$ cat config.mk
export PLATFORM = ihp-sg13g2
export DESIGN_NAME = hero_write_rx
export DESIGN_NICKNAME = d
export VERILOG_FILES = /design/src/rtl/hero_write_rx.sv
export SDC_FILE = /design/constraint.sdc
export NUM_CORES = 1
export LEC_CHECK = 0
export ABC_AREA = 1
export BUFFER_PORTS_ARGS = -buffer_cell sg13g2_buf_2
export CAP_MARGIN = 20
export CORE_MARGIN = 20
export CORE_UTILIZATION = 60
export CTS_CLUSTER_DIAMETER = 60
export DETAILED_ROUTE_END_ITERATION = 8
export PLACE_DENSITY = 0.93
export SLEW_MARGIN = 20
export SYNTH_ARGS = -nofsm -noshare
export SYNTH_HDL_FRONTEND = slang
export SYNTH_SLANG_ARGS = --single-unit
$ cat constraint.sdc
create_clock -name clk -period 1.55 [get_ports clk]
set_input_delay 0.155 -clock clk [delete_from_list [all_inputs] [get_ports clk]]
set_output_delay 0.155 -clock clk [all_outputs]
set_load 0.01 [all_outputs]
$ cat src/rtl/hero_write_rx.sv
// hero_write_rx: receive endpoint of the hero write bus.
// It samples framed beats from the hero bus and checks their framing. Beats are
// buffered in a DEPTH-entry FIFO. The FIFO head is presented to a downstream
// consumer on a valid/ready stream, tagged with beat index, last and abort flags.
module hero_write_rx #(
  parameter int DEPTH     = 8,
  parameter int MAX_BEATS = 16
) (
  input  logic                         clk,
  input  logic                         rst,
  input  logic [1:0]                   hero_cycle_type,
  input  logic [35:0]                  hero_wdat,
  input  logic [6:0]                   hero_sub,
  input  logic                         hero_clk_en,
  output logic                         out_valid,
  input  logic                         out_ready,
  output logic [35:0]                  out_wdat,
  output logic [6:0]                   out_sub,
  output logic [$clog2(MAX_BEATS)-1:0] out_beat_idx,
  output logic                         out_last,
  output logic                         out_abort,
  output logic                         err_overflow,
  output logic                         err_protocol,
  output logic [15:0]                  txn_count
);

  localparam int DATA_W = 36;
  localparam int SUB_W  = 7;
  localparam int IW     = $clog2(MAX_BEATS);
  localparam int AW     = $clog2(DEPTH);
  localparam int PW     = AW + 1;

  typedef enum logic [1:0] {
    CYC_IDLE    = 2'd0,
    CYC_VALID   = 2'd1,
    CYC_DONE    = 2'd2,
    CYC_ILLEGAL = 2'd3
  } cycle_type_e;

  typedef enum logic [1:0] {
    IDLE_S   = 2'd0,
    IN_TXN_S = 2'd1,
    DROP_S   = 2'd2
  } state_t;

  typedef struct packed {
    logic              abort;
    logic              last;
    logic [IW-1:0]     idx;
    logic [SUB_W-1:0]  sub;
    logic [DATA_W-1:0] wdat;
  } entry_t;

  state_t        state;
  logic [IW-1:0] idx;
  logic          pending_abort;
  logic [PW-1:0] wr_ptr;
  logic [PW-1:0] rd_ptr;
  logic [PW-1:0] count;
  entry_t        mem [DEPTH];
  entry_t        head;
  entry_t        push_entry;

  logic push;
  logic pop;
  logic full;
  logic beat;
  logic is_done;
  logic illegal;
  logic blocked;
  logic beat_ovf;
  logic beat_ok;
  logic at_max;
  logic marker_go;

  assign count     = wr_ptr - rd_ptr;
  assign full      = (count == PW'(DEPTH));
  assign out_valid = (count != '0);
  assign pop       = out_valid & out_ready;
  assign head      = mem[rd_ptr[AW-1:0]];

  // Head fields are forced to zero when the FIFO is empty so that reset is visible at once.
  always_comb begin
    out_wdat     = '0;
    out_sub      = '0;
    out_beat_idx = '0;
    out_last     = 1'b0;
    out_abort    = 1'b0;
    if (out_valid) begin
      out_wdat     = head.wdat;
      out_sub      = head.sub;
      out_beat_idx = head.idx;
      out_last     = head.last;
      out_abort    = head.abort;
    end
  end

  // Decode the sampled cycle and choose at most one FIFO push; a pending marker wins the slot.
  always_comb begin
    beat       = hero_clk_en && ((hero_cycle_type == CYC_VALID) || (hero_cycle_type == CYC_DONE));
    is_done    = (hero_cycle_type == CYC_DONE);
    illegal    = hero_clk_en && (hero_cycle_type == CYC_ILLEGAL);
    at_max     = (idx == IW'(MAX_BEATS - 1));
    marker_go  = pending_abort && !full;
    blocked    = full || pending_abort;
    beat_ovf   = beat && (state != DROP_S) && blocked;
    beat_ok    = beat && (state != DROP_S) && !blocked;
    push       = 1'b0;
    push_entry = '0;
    if (marker_go) begin
      push             = 1'b1;
      push_entry.abort = 1'b1;
      push_entry.last  = 1'b1;
    end else if (beat_ok) begin
      push            = 1'b1;
      push_entry.wdat = hero_wdat;
      push_entry.sub  = hero_sub;
      push_entry.idx  = (state == IDLE_S) ? '0 : idx;
      push_entry.last = is_done || ((state == IN_TXN_S) && at_max);
    end
  end

  // Beat storage is data only and carries no reset.
  always_ff @(posedge clk) begin
    if (push) mem[wr_ptr[AW-1:0]] <= push_entry;
  end

  // Framing FSM, FIFO pointers, abort bookkeeping, error pulses and transaction counter.
  always_ff @(posedge clk or posedge rst) begin
    if (rst) begin
      state         <= IDLE_S;
      idx           <= '0;
      pending_abort <= 1'b0;
      wr_ptr        <= '0;
      rd_ptr        <= '0;
      err_overflow  <= 1'b0;
      err_protocol  <= 1'b0;
      txn_count     <= '0;
    end else begin
      err_overflow <= beat_ovf;
      err_protocol <= illegal || (beat_ok && (state == IN_TXN_S) && !is_done && at_max);
      if (push) wr_ptr <= wr_ptr + PW'(1);
      if (pop)  rd_ptr <= rd_ptr + PW'(1);
      if (marker_go) pending_abort <= 1'b0;
      // An overflow caused only by a still-pending marker must not re-arm it.
      if (beat_ovf && !pending_abort) pending_abort <= 1'b1;
      if (beat) begin
        case (state)
          IDLE_S: begin
            if (beat_ovf) begin
              state <= DROP_S;
            end else if (is_done) begin
              txn_count <= txn_count + 16'd1;
            end else begin
              state <= IN_TXN_S;
              idx   <= IW'(1);
            end
          end
          IN_TXN_S: begin
            if (beat_ovf) begin
              state <= DROP_S;
            end else if (is_done) begin
              state     <= IDLE_S;
              txn_count <= txn_count + 16'd1;
            end else if (at_max) begin
              state <= DROP_S;
            end else begin
              idx <= idx + IW'(1);
            end
          end
          default: begin
            if (is_done) state <= IDLE_S;
          end
        endcase
      end
    end
  end

endmodule

Word-level counts from Yosys, hierarchy flattened --
Memory sizes are Yosys's and may differ from the RTL's. Cells that the tools add are included.
Storage, ports and cells: register bits after elaboration 33, latch bits 0, bits in writable memories 392, memory bits (read-only) 0, input bits 49, output and inout bits 68, logic and storage cells 87, memories 1
Operators by class: add/sub/neg operators 5, multipliers 0, divide/modulo/power cells 0, order comparisons 0, equality and inequality tests 14, shifts and indexed selects 0, multiplexer cells 29, bitwise operators 2, reductions and logical operators 28
Memory list:
- mem | depth 8, bits a word 49, rd ports 1, clocked after memory_dff 0, write ports 1, line 60 | entry_t mem [DEPTH];
Operators with widths (number):
- $mux W48 | 1
- $mux W47 | 1
- $mux W36 | 1
- $mux W4 | 7
- $add A16 B1 Y16 const B | 1
- $add A4 B1 Y4 const B | 3
- $mux W2 | 6
- $ne A2 B2 Y1 const B | 6
- $logic_and A1 B1 Y1 | 11
- $mux W1 | 10
- $eq A4 B4 Y1 const B | 2
- $pmux W4 S2 | 1
- $reduce_and A4 Y1 | 2
- $mux W7 | 1
- $reduce_and A7 Y1 | 1
- $eq A2 B1 Y1 const B | 2
- $eq A2 B2 Y1 const B | 2
- $logic_not A1 Y1 | 4
- $logic_or A1 B1 Y1 | 4
- $ne A4 B4 Y1 const B | 1
- $pmux W2 S2 | 1
- $reduce_bool A2 Y1 | 2
- $reduce_bool A4 Y1 | 1
- $sub A4 B4 Y4 | 1
- 6 further kinds | 6

Logic depth before layout (Yosys ltp) --
Gate-level depths: netlist of the first run.
depth in word-level cells 9, gate-level depth with buffers 17

Least setup slack after synthesis of the first run --
No wires, ideal clock.
path type flip-flop to flip-flop, start point register rd_ptr[1], end point memory mem[0][48] (netlist name), arrival 1.308 ns, path slack 0.118 ns, stages on the path, launching flop included 16, clock period less this slack 1.432 ns, cells stage by stage dfrbpq_1 -> inv_4 -> buf_8 -> a22oi_1 -> nand2_2 -> nand2_2 -> nand2_2 -> nand3_1 -> buf_4 -> nand2_2 -> buf_8 -> nor3_1 -> buf_8 -> buf_8 -> buf_8 -> a21oi_1
On the way: cells in the longest elaborated chain, start to end 9, elaborated cells on any way between the ends 12
RTL lines:
- start, declared | line 58 | logic [PW-1:0] rd_ptr;
- start signal, assigned | line 143 | if (pop) rd_ptr <= rd_ptr + PW'(1);
- $sub A4 B4 Y4 * | line 76 | assign count = wr_ptr - rd_ptr;
- $eq A4 B4 Y1 * | line 77 | assign full = (count == PW'(DEPTH));
- $logic_or A1 B1 Y1 | line 105 | blocked = full || pending_abort;
- $logic_not A1 Y1 | line 107 | beat_ok = beat && (state != DROP_S) && !blocked;
- $logic_and A1 B1 Y1 | line 107
- $mux W1 | line 114 | end else if (beat_ok) begin
- $mux W1 | line 110 | if (marker_go) begin
- $mux W1 | line 125 | if (push) mem[wr_ptr[AW-1:0]] <= push_entry;
- $mux W1 (not written as such) | line 125
- end, declared | line 60
Mark *: on every way between the ends. The rest lies on a longest branch, timed or not.

Worst setup path after layout of the first run --
start point register rd_ptr[3], end point memory mem[7][15] (netlist name)
The elaborated chain is that of the path after synthesis.

==> results of run 1 <==
-- stage by stage --
step	utilization (%)	hold WS, ns	total power [uW]
global placement	69.6	0.275	33700
global route	91.7	0.0504	54900
floorplan	-	0.265	29700
CTS	83.7	0.0214	47200
detailed placement	69.6	0.279	34600
finish	91.7	0.0437	54200
-- sequential cells by signal (all words and copies together) (netlist names) --
signal         count
mem              392
txn_count         16
idx                4
rd_ptr             4
wr_ptr             4
state              2
err_overflow       1
err_protocol       1
pending_abort      1
-- layer usage --
layer | part of all wire, % | vias to the layer above | routed length [um]
Metal5 | 1.2 | - | 1930
Metal4 | 23 | 276 | 35500
Metal3 | 35 | 3508 | 53400
Metal2 | 41 | 11733 | 63600
Metal1 | - | 9163 | -
-- cells in the mapped netlist --
library cell	number
and2_1	2
buf_8	50
nand3_1	182
inv_4	2
xnor2_1	13
dfrbpq_1	425
nand2_1	319
and3_1	40
inv_2	3
nor2b_1	7
nor2_1	236
a21oi_1	268
nand2b_1	186
a21o_1	3
inv_1	43
buf_4	66
nor2b_2	2
nor3_2	2
tiehi	1
nand2_2	13
buf_2	38
nor3_1	6
a221oi_1	17
nor2_2	5
xor2_1	6
buf_16	5
buf_1	65
a22oi_1	40
o21ai_1	212
-- worst max-delay path: stages, from the launching register on --
cell and delay (ns):
dfrbpq_1 0.27, xor2_1 0.22, buf_1 0.14, nand2_2 0.06, nand3_1 0.06, buf_2 0.10
nand2_2 0.10, buf_1 0.11, nor2_2 0.11, nand2_2 0.20, buf_8 0.14, buf_16 0.09
buf_4 0.09, buf_16 0.07, o21ai_1 0.13
-- report_power, final --
group          internal, uW  switching [uW]
clock network          5810            3830
registers             20500            2750
logic                  9360           11900
total                 35700           18400
-- cell families after synthesis --
kind of cell / count (synthesis) / synth area share, %
AO/OA/AOI/OAI: 540 / 13.4
XOR/XNOR: 19 / 0.728
buffers and inverters: 272 / 9.12
flip-flops: 425 / 54.9
other: 1 / 0.0191
AND/OR/NAND/NOR: 1000 / 21.8
-- final cells by class --
class,instances,area (um2)
clock inverter,7,50.8
tie,392,2840
inverter,48,357
clock buffer,67,2820
sequential,425,20800
fill,982,5110
timing repair buffer,614,13500
multi-input combinational,1559,16100
-- worst paths after layout --
check                           endpoint                from  cells past startpoint  slack (ns)
setup / recovery              mem[7][15]           rd_ptr[3]                     14       -0.49
hold / removal              err_protocol  hero_cycle_type[1]                      3        0.04
setup reg to reg              mem[7][15]           rd_ptr[3]                     14       -0.49
hold reg to reg            txn_count[11]       txn_count[11]                      1        0.29
max in group asynchronous      wr_ptr[1]                 rst                      3        0.92
min in group asynchronous         idx[3]                 rst                      2        0.25
-- what timing repair did --
item                       4_1_cts  5_1_grt
setup buffers                   74      100
pin swaps                       63       66
gates resized for setup        718      567
hold endpoints to repair         0        0
setup endpoints to repair      463      474
==> impl_metrics.tcl, run 1 <==
set metrics [dict create \
    status "complete, but fails checks" \
    violations "setup timing" \
    portBuffers 116 \
    grt_pass1_wl_um 175000 \
    dr.pass1.iters 5 \
    stdcell_area_um2 56600 \
    vias 24680 \
    cp-end-kind "flop" \
    mostFrequentLayoutCells "420 x dfrbpq_1, 392 x tiehi, 226 x nand2_2" \
    min_period_over_period_pct 132 \
    ios 117 \
    die_y_um 291 \
    grt_max_degree 9 \
    insertion_delay_ns 0.35 \
    hold_class "in2reg" \
    vias_per_cell 7.93 \
    grt-ovfl-total 0 \
    pre_cts_slack_ns -0.232 \
    crit_fanout 7 \
    die_x_um 291 \
    clk_pin_slew_ns 0.03 \
    tapCellCount 0 \
    track_usage_pct 18.1 \
    final_common_cell "dfrbpq_1" \
    fin_crit_ns 2.04 \
    numCtsBuffers 65 \
    start_util_pct 61.4 \
    gp_congestion 0.506 \
    cts_tree "built" \
    worstPathRequired_ns 1.75 \
    metal3_usage_pct 22.8 \
    drt-total-wl_um 154000 \
    cap_violations 0 \
    synth.yosys.seq_area_share_pct 54.9 \
    fin_skew_ns 0.0144 \
    num_rows 65 \
    p_leak_uw 1.12 \
    tightestPinTransition_ns 0.321 \
    drtAntennaViolNets 0 \
    yosys_warnings 1 \
    layoutNonFillerInstCount 3112 \
    placed_cells 2890 \
    synth_seq_cells 425 \
    drive_above_1_share_pct 39.8 \
    gr-usage-metal2_pct 46.8 \
    synth_top_area_share_pct 54.9 \
    rsz0062_at_grt "yes" \
    ir_worst_vdd_mv 38.5 \
    antennaDiodeCount 0 \
    top_usage_layer "Metal2" \
    netlist_instances 2257 \
    dpl_cell_area_um2 42900 \
    syn-cell-area_um2 37900 \
    setup_ws_ns -0.492 \
    fin_tns_setup_ns -147.52 \
    finalNetCount 3154 \
    cts.htree.levels 3 \
    cts_max_path_buffers 3 \
    syn_to_final_growth_pct 49.3 \
    remaining_drc_errors 0 \
    crit_type "reg2reg" \
    arrival_ns 2.24 \
    crit_path_start_kind "flop" \
    grt_pass1_vias 21230 \
    metal4_usage_pct 6.22 \
    relSlewSlack_pct 87.2 \
    synth_area_leaders "dfrbpq_1 55%, a21oi_1 6.4%, nand2_1 6.1%" \
    core_area_um2 61700 \
    clock.fmax_mhz 490 \
    antenna_found_initial 0 \
    dpl.hpwl_um 59200 \
    synth_cell_types 29 \
    cts_root_buf "buf_8" \
    postCtsHoldBufs 0 \
    drv_slew 0 \
    drt-initial-drc-count 3781 \
    design.die.area_um2 84900 \
    drv_fanout 0 \
    hold_viol 0 \
    setup-violations-final 473 \
    avgSynthCellArea_um2 16.8 \
    synth_top_cell_by_area "dfrbpq_1" \
    clock_sinks 425 \
    detail_route.wl_per_cell_um 49.6 \
    power_density_nw_per_um2 957 \
]
(Power assumes the default switching activity.)
==> run 2: changes to the inputs <==
--- a/config.mk
+++ b/config.mk
@@ -5,7 +5,6 @@
 export SDC_FILE = /design/constraint.sdc
 export NUM_CORES = 1
 export LEC_CHECK = 0
-export ABC_AREA = 1
 export BUFFER_PORTS_ARGS = -buffer_cell sg13g2_buf_2
 export CAP_MARGIN = 20
 export CORE_MARGIN = 20
==> impl_metrics.tcl, run 2 <==
set metrics [dict create \
    synth.yosys.seq_area_share_pct 55.0 \
    fin_util_pct 77.0 \
    insertion_delay_ns 0.34 \
    netlist_instances 1501 \
    yosys-top-cells-count "425 x dfrbpq_1, 392 x mux2_1, 98 x mux4_1" \
    num_rows 65 \
    setup_ws_ns -0.161 \
    design.die.area_um2 84700 \
    yosys.cell_count.top_type "dfrbpq_1" \
    detail_route.wl_per_cell_um 41.8 \
    clock.fmax_mhz 584 \
    start_util_pct 61.5 \
    relSlewSlack_pct 85.1 \
    synth_area_leaders "dfrbpq_1 55%, mux2_1 19%, mux4_1 9.9%" \
    drtAntennaViolNets 0 \
    stdcell_area_um2 47400 \
    die_x_um 291 \
    drv_fanout 0 \
    tightestPinTransition_ns 0.374 \
    cts_tree "built" \
    numCtsBuffers 63 \
    cap_violations 0 \
    clock_sinks 425 \
    ir_worst_vdd_mv 12.1 \
    cts_max_path_buffers 3 \
    drive_above_1_share_pct 23.0 \
    crit_type "reg2out" \
    fin_skew_ns 0.0122 \
    synth_ff_type "dfrbpq_1" \
    cts.htree.levels 3 \
    grt_pass1_vias 15114 \
    antenna_found_initial 0 \
    clk_pin_slew_ns 0.03 \
    tapCellCount 0 \
    power_density_nw_per_um2 970 \
    wl_metal2_um 49600 \
    finalNetCount 2235 \
    fin_tns_setup_ns -7.24 \
    syn-cell-area_um2 37800 \
    grt_max_degree 9 \
    portBuffers 116 \
    synth_top_cell_by_area "dfrbpq_1" \
    dr.pass1.iters 7 \
    remaining_drc_errors 0 \
    synth_seq_cells 425 \
    worstPathRequired_ns 1.39 \
    core_area_um2 61600 \
    drt-total-wl_um 91500 \
    hold_class "in2reg" \
    vias_per_cell 6.99 \
    mostFrequentLayoutCells "420 x dfrbpq_1, 392 x mux2_1, 392 x tiehi" \
    drt-initial-drc-count 1378 \
    p_leak_uw 1.35 \
    arrival_ns 1.56 \
    vias 15314 \
    wl_metal3_um 34100 \
    rsz0062_at_grt "yes" \
    antennaDiodeCount 0 \
    violations "setup timing" \
    dr_wl_metal4_um 7720 \
    fin_crit_ns 1.71 \
    cp-end-kind "output port" \
    setup-violations-final 115 \
    syn_to_final_growth_pct 25.3 \
    placed_cells 2066 \
    die_y_um 291 \
    hold_viol 0 \
    avgSynthCellArea_um2 25.2 \
    track_usage_pct 12.6 \
    final_common_cell "dfrbpq_1" \
    yosys_warnings 1 \
    synth_cell_types 33 \
    drv_slew 0 \
    dpl.hpwl_um 51000 \
    grt-ovfl-total 0 \
    status "complete, but fails checks" \
    crit_path_start_kind "flop" \
    synth_top_area_share_pct 55.0 \
    ios 117 \
    dpl_cell_area_um2 42000 \
    min_period_over_period_pct 110 \
    crit_fanout 8 \
    cts_root_buf "buf_8" \
    grt_pass1_wl_um 123000 \
    largest_reg_flops 392 \
    gp_congestion 0.505 \
    layoutNonFillerInstCount 2191 \
]
## run 2: cell families after synthesis
logic type,Yosys count,share of synthesized area [%]
buffers and inverters,239,7.15
AND/OR/NAND/NOR,236,5.86
flip-flops,425,55.0
other,1,0.0192
AO/OA/AOI/OAI,79,2.08
XOR/XNOR,31,1.19
multiplexers,490,28.7
## run 2: path summary, 6_finish.rpt
kind | start | end | slack (ns) | cells after the start
max in group asynchronous | rst | rd_ptr[0] | 0.54 | 5
min in group asynchronous | rst | txn_count[15] | 0.44 | 3
worst min-delay path | out_ready | rd_ptr[1] | 0.06 | 3
worst max-delay path | rd_ptr[0] | out_wdat[13] | -0.16 | 9
worst min register to register | txn_count[15] | txn_count[15] | 0.27 | 1
worst max register to register | rd_ptr[3] | mem[1][22] | -0.07 | 8
## run 2: critical path: stages, from the launching register on
cell and delay [ns]:
dfrbpq_2 0.19, buf_1 0.09, buf_8 0.10, buf_16 0.09, buf_16 0.08, buf_4 0.14, mux4_1 0.29, a21oi_2 0.10
nor2_2 0.05, buf_2 0.09
## run 2: metrics by stage
| stage | hold WS (ns) | setup WS [ns] | power (uW) |
|---|---|---|---|
| finish | 0.0577 | -0.161 | 46000 |
| global route | 0.0334 | -0.257 | 47100 |
| CTS | 0.0239 | -0.0622 | 44200 |
| detailed placement | 0.271 | -0.0491 | 33500 |
| global placement | 0.271 | -0.0183 | 33000 |
| floorplan | 0.270 | 0.154 | 30300 |
## run 2: where the power goes
part	internal, uW	switching [uW]
Combinational	8770	6320
Clock	5650	3350
Sequential	20200	1740
Total	34600	11400
## run 2: cell type report
| type | instances | area (um2) |
|---|---|---|
| Sequential cell | 425 | 20800 |
| Multi-Input combinational cell | 836 | 14900 |
| Fill cell | 1924 | 14100 |
| Timing Repair Buffer | 414 | 5740 |
| Tie cell | 392 | 2840 |
| Clock buffer | 65 | 2750 |
| Inverter | 54 | 307 |
| Clock inverter | 5 | 30.8 |
## run 2: repair_timing
| action | in CTS | in global routing |
|---|---|---|
| hold buffers | 1 | 0 |
| pin swaps | 38 | 37 |
| setup buffers | 18 | 44 |
| gates resized for setup | 201 | 111 |
| endpoints found under the setup margin | 148 | 435 |
| endpoints found under the hold margin | 1 | 0 |
## run 2: metal layers
layer | GRT usage (%) | share of wire, % | vias up
Metal5 | 0 | 0.034 | -
Metal4 | 1.14 | 8.4 | 8
Metal3 | 17.1 | 37 | 878
Metal2 | 33.9 | 54 | 7630
Metal1 | - | - | 6798
==> run 3: changes to the inputs <==
--- a/config.mk
+++ b/config.mk
@@ -12,6 +12,7 @@
 export CTS_CLUSTER_DIAMETER = 60
 export DETAILED_ROUTE_END_ITERATION = 8
 export PLACE_DENSITY = 0.93
+export SETUP_SLACK_MARGIN = 0.4
 export SLEW_MARGIN = 20
 export SYNTH_ARGS = -nofsm -noshare
 export SYNTH_HDL_FRONTEND = slang
==> impl_metrics.tcl, run 3 (synthesis results as in run 2) <==
set metrics [dict create \
    clock_sinks 425 \
    grt_pass1_wl_um 141000 \
    rr_endpoint "mem[4][34]" \
    fin_util_pct 83.3 \
    portBuffers 116 \
    dpl_cell_area_um2 42100 \
    numCtsBuffers 64 \
    final_common_cell "dfrbpq_1" \
    worstHoldStart "out_ready" \
    cts_tree "built" \
    whs_ns 0.0515 \
    r2r-start "rd_ptr[1]" \
    layoutNonFillerInstCount 2252 \
    metal4_usage_pct 2.47 \
    crit_fanout 6 \
    die_x_um 291 \
    cts_max_path_buffers 3 \
    clock.fmax_mhz 547 \
    cpMaxStageDelayCell "dfrbpq_2" \
    cap_violations 0 \
    hold_viol 0 \
    finalNetCount 2297 \
    relSlewSlack_pct 81.9 \
    drive_above_1_share_pct 27.2 \
    ios 117 \
    status "complete, but fails checks" \
    p_switching_uw 13000 \
    dpl.hpwl_um 51800 \
    tightestPinTransition_ns 0.453 \
    hold_end "rd_ptr[0]" \
    fin_skew_ns 0.0129 \
    vias 17247 \
    p_leak_uw 1.28 \
    gp_congestion 0.502 \
    clkPwrFrac_pct 18.9 \
    num_rows 65 \
    antennaDiodeCount 0 \
    drt-initial-drc-count 2159 \
    slowest_delay_ns 0.24 \
    arrival_ns 2.05 \
    p_total_uw 49200 \
    combinationalPowerShare_pct 35.8 \
    crit_family "buffers and inverters" \
    start_util_pct 61.5 \
    grt_pass1_vias 16130 \
    path_cells "xor2_1 > nor3_2 > buf_2 > buf_8 > buf_8 > a221oi_1 > buf_2 > buf_1 > buf_2 > buf_8 > buf_16 > mux2_1" \
    min_period_over_period_pct 118 \
    min_path_cells 3 \
    gr-usage-metal2_pct 40.4 \
    ir_worst_vdd_mv 18.4 \
    worstPathRequired_ns 1.77 \
    regArea_um2 20800 \
    metal3_usage_pct 18.7 \
    p_seq_share_pct 45.3 \
    power_density_nw_per_um2 959 \
    mostFrequentLayoutCells "418 x dfrbpq_1, 392 x mux2_1, 392 x tiehi" \
    reg2reg_depth 12 \
    cp-end-kind "flop" \
    antenna_found_initial 0 \
    insertion_delay_ns 0.36 \
    drt-total-wl_um 115000 \
    path_buf_inv 8 \
    p_int_uw 36200 \
    stdcell_area_um2 51300 \
    syn_to_final_growth_pct 35.6 \
    reg2reg_slack_ns -0.28 \
    remaining_drc_errors 0 \
    setup_ws_ns -0.279 \
    cts.htree.levels 3 \
    setup-violations-final 445 \
    grt-ovfl-total 0 \
    switching_share_pct 26.4 \
    drv_fanout 0 \
    multi_input_area_um2 15100 \
    grt_max_degree 9 \
    rsz0062_at_grt "yes" \
    drtAntennaViolNets 0 \
    cts_root_buf "buf_8" \
    track_usage_pct 14.7 \
    postCtsHoldBufs 0 \
    vias_per_cell 7.66 \
    largest_reg_flops 392 \
    hold_class "in2reg" \
    crit_type "reg2reg" \
    top_usage_layer "Metal2" \
    n_fill_cell 1491 \
    crit_path_start_kind "flop" \
    design.die.area_um2 84700 \
    die_y_um 291 \
    detail_route.wl_per_cell_um 51.0 \
    clk_pin_slew_ns 0.03 \
    drv_slew 0 \
    core_area_um2 61600 \
    fin_crit_ns 1.83 \
    placed_cells 2064 \
    violations "setup timing" \
    tapCellCount 0 \
    dr.pass1.iters 5 \
]
run 3: through the flow:
stage | TNS (ns) | worst slack [ns]
3_5_place_dp | -5.99 | -0.111
4_1_cts | -1.16 | -0.0373
5_1_grt | -99.11 | -0.327
6_report | -85.19 | -0.279
3_3_place_gp | -1.86 | -0.0578
2_1_floorplan | 0 | 0.170
run 3: worst max-delay path by stage:
stage,endpoint,cells after the start,startpoint,slack (ns)
6_report,mem[4][34],12,rd_ptr[1],-0.28
2_1_floorplan,mem[4][43],10,hero_cycle_type[1],0.17
5_1_grt,mem[0][9],11,rd_ptr[1],-0.33
4_1_cts,out_sub[5],8,rd_ptr[0],-0.04
3_3_place_gp,mem[4][38],9,hero_cycle_type[0],-0.06
3_5_place_dp,mem[4][3],9,hero_cycle_type[0],-0.11
run 3: power groups by stage:
stage	clock network [uW]	logic (uW)	registers (uW)
6_report	9320	17600	22300
5_1_grt	9560	18200	22400
4_1_cts	8920	14800	21700
3_5_place_dp	0	11800	21700
3_3_place_gp	0	11500	21500
2_1_floorplan	0	9330	21100
run 3: per-layer routing:
metal / routed length, um / vias to the layer above
Metal4: 16900 / 60
Metal3: 40900 / 1643
Metal1: - / 6924
Metal5: 460 / -
Metal2: 56700 / 8620
run 3: tightest hold or removal path, cell delays in order:
cell and delay (ns):
buf_2 0.10, nand2_2 0.05, xnor2_1 0.06
run 3: area by class of cell:
cell class | count | area share [%]
Sequential cell | 425 | 40.6
Multi-Input combinational cell | 836 | 29.4
Timing Repair Buffer | 475 | 18.4
Tie cell | 392 | 5.54
Clock buffer | 67 | 5.50
Inverter | 54 | 0.587
Clock inverter | 3 | 0.0460
run 3: what timing repair did:
action,4_1_cts,5_1_grt
gates resized for setup,398,173
setup buffers,87,31
endpoints found under the setup margin,475,475
endpoints found under the hold margin,0,0
pin swaps,39,56
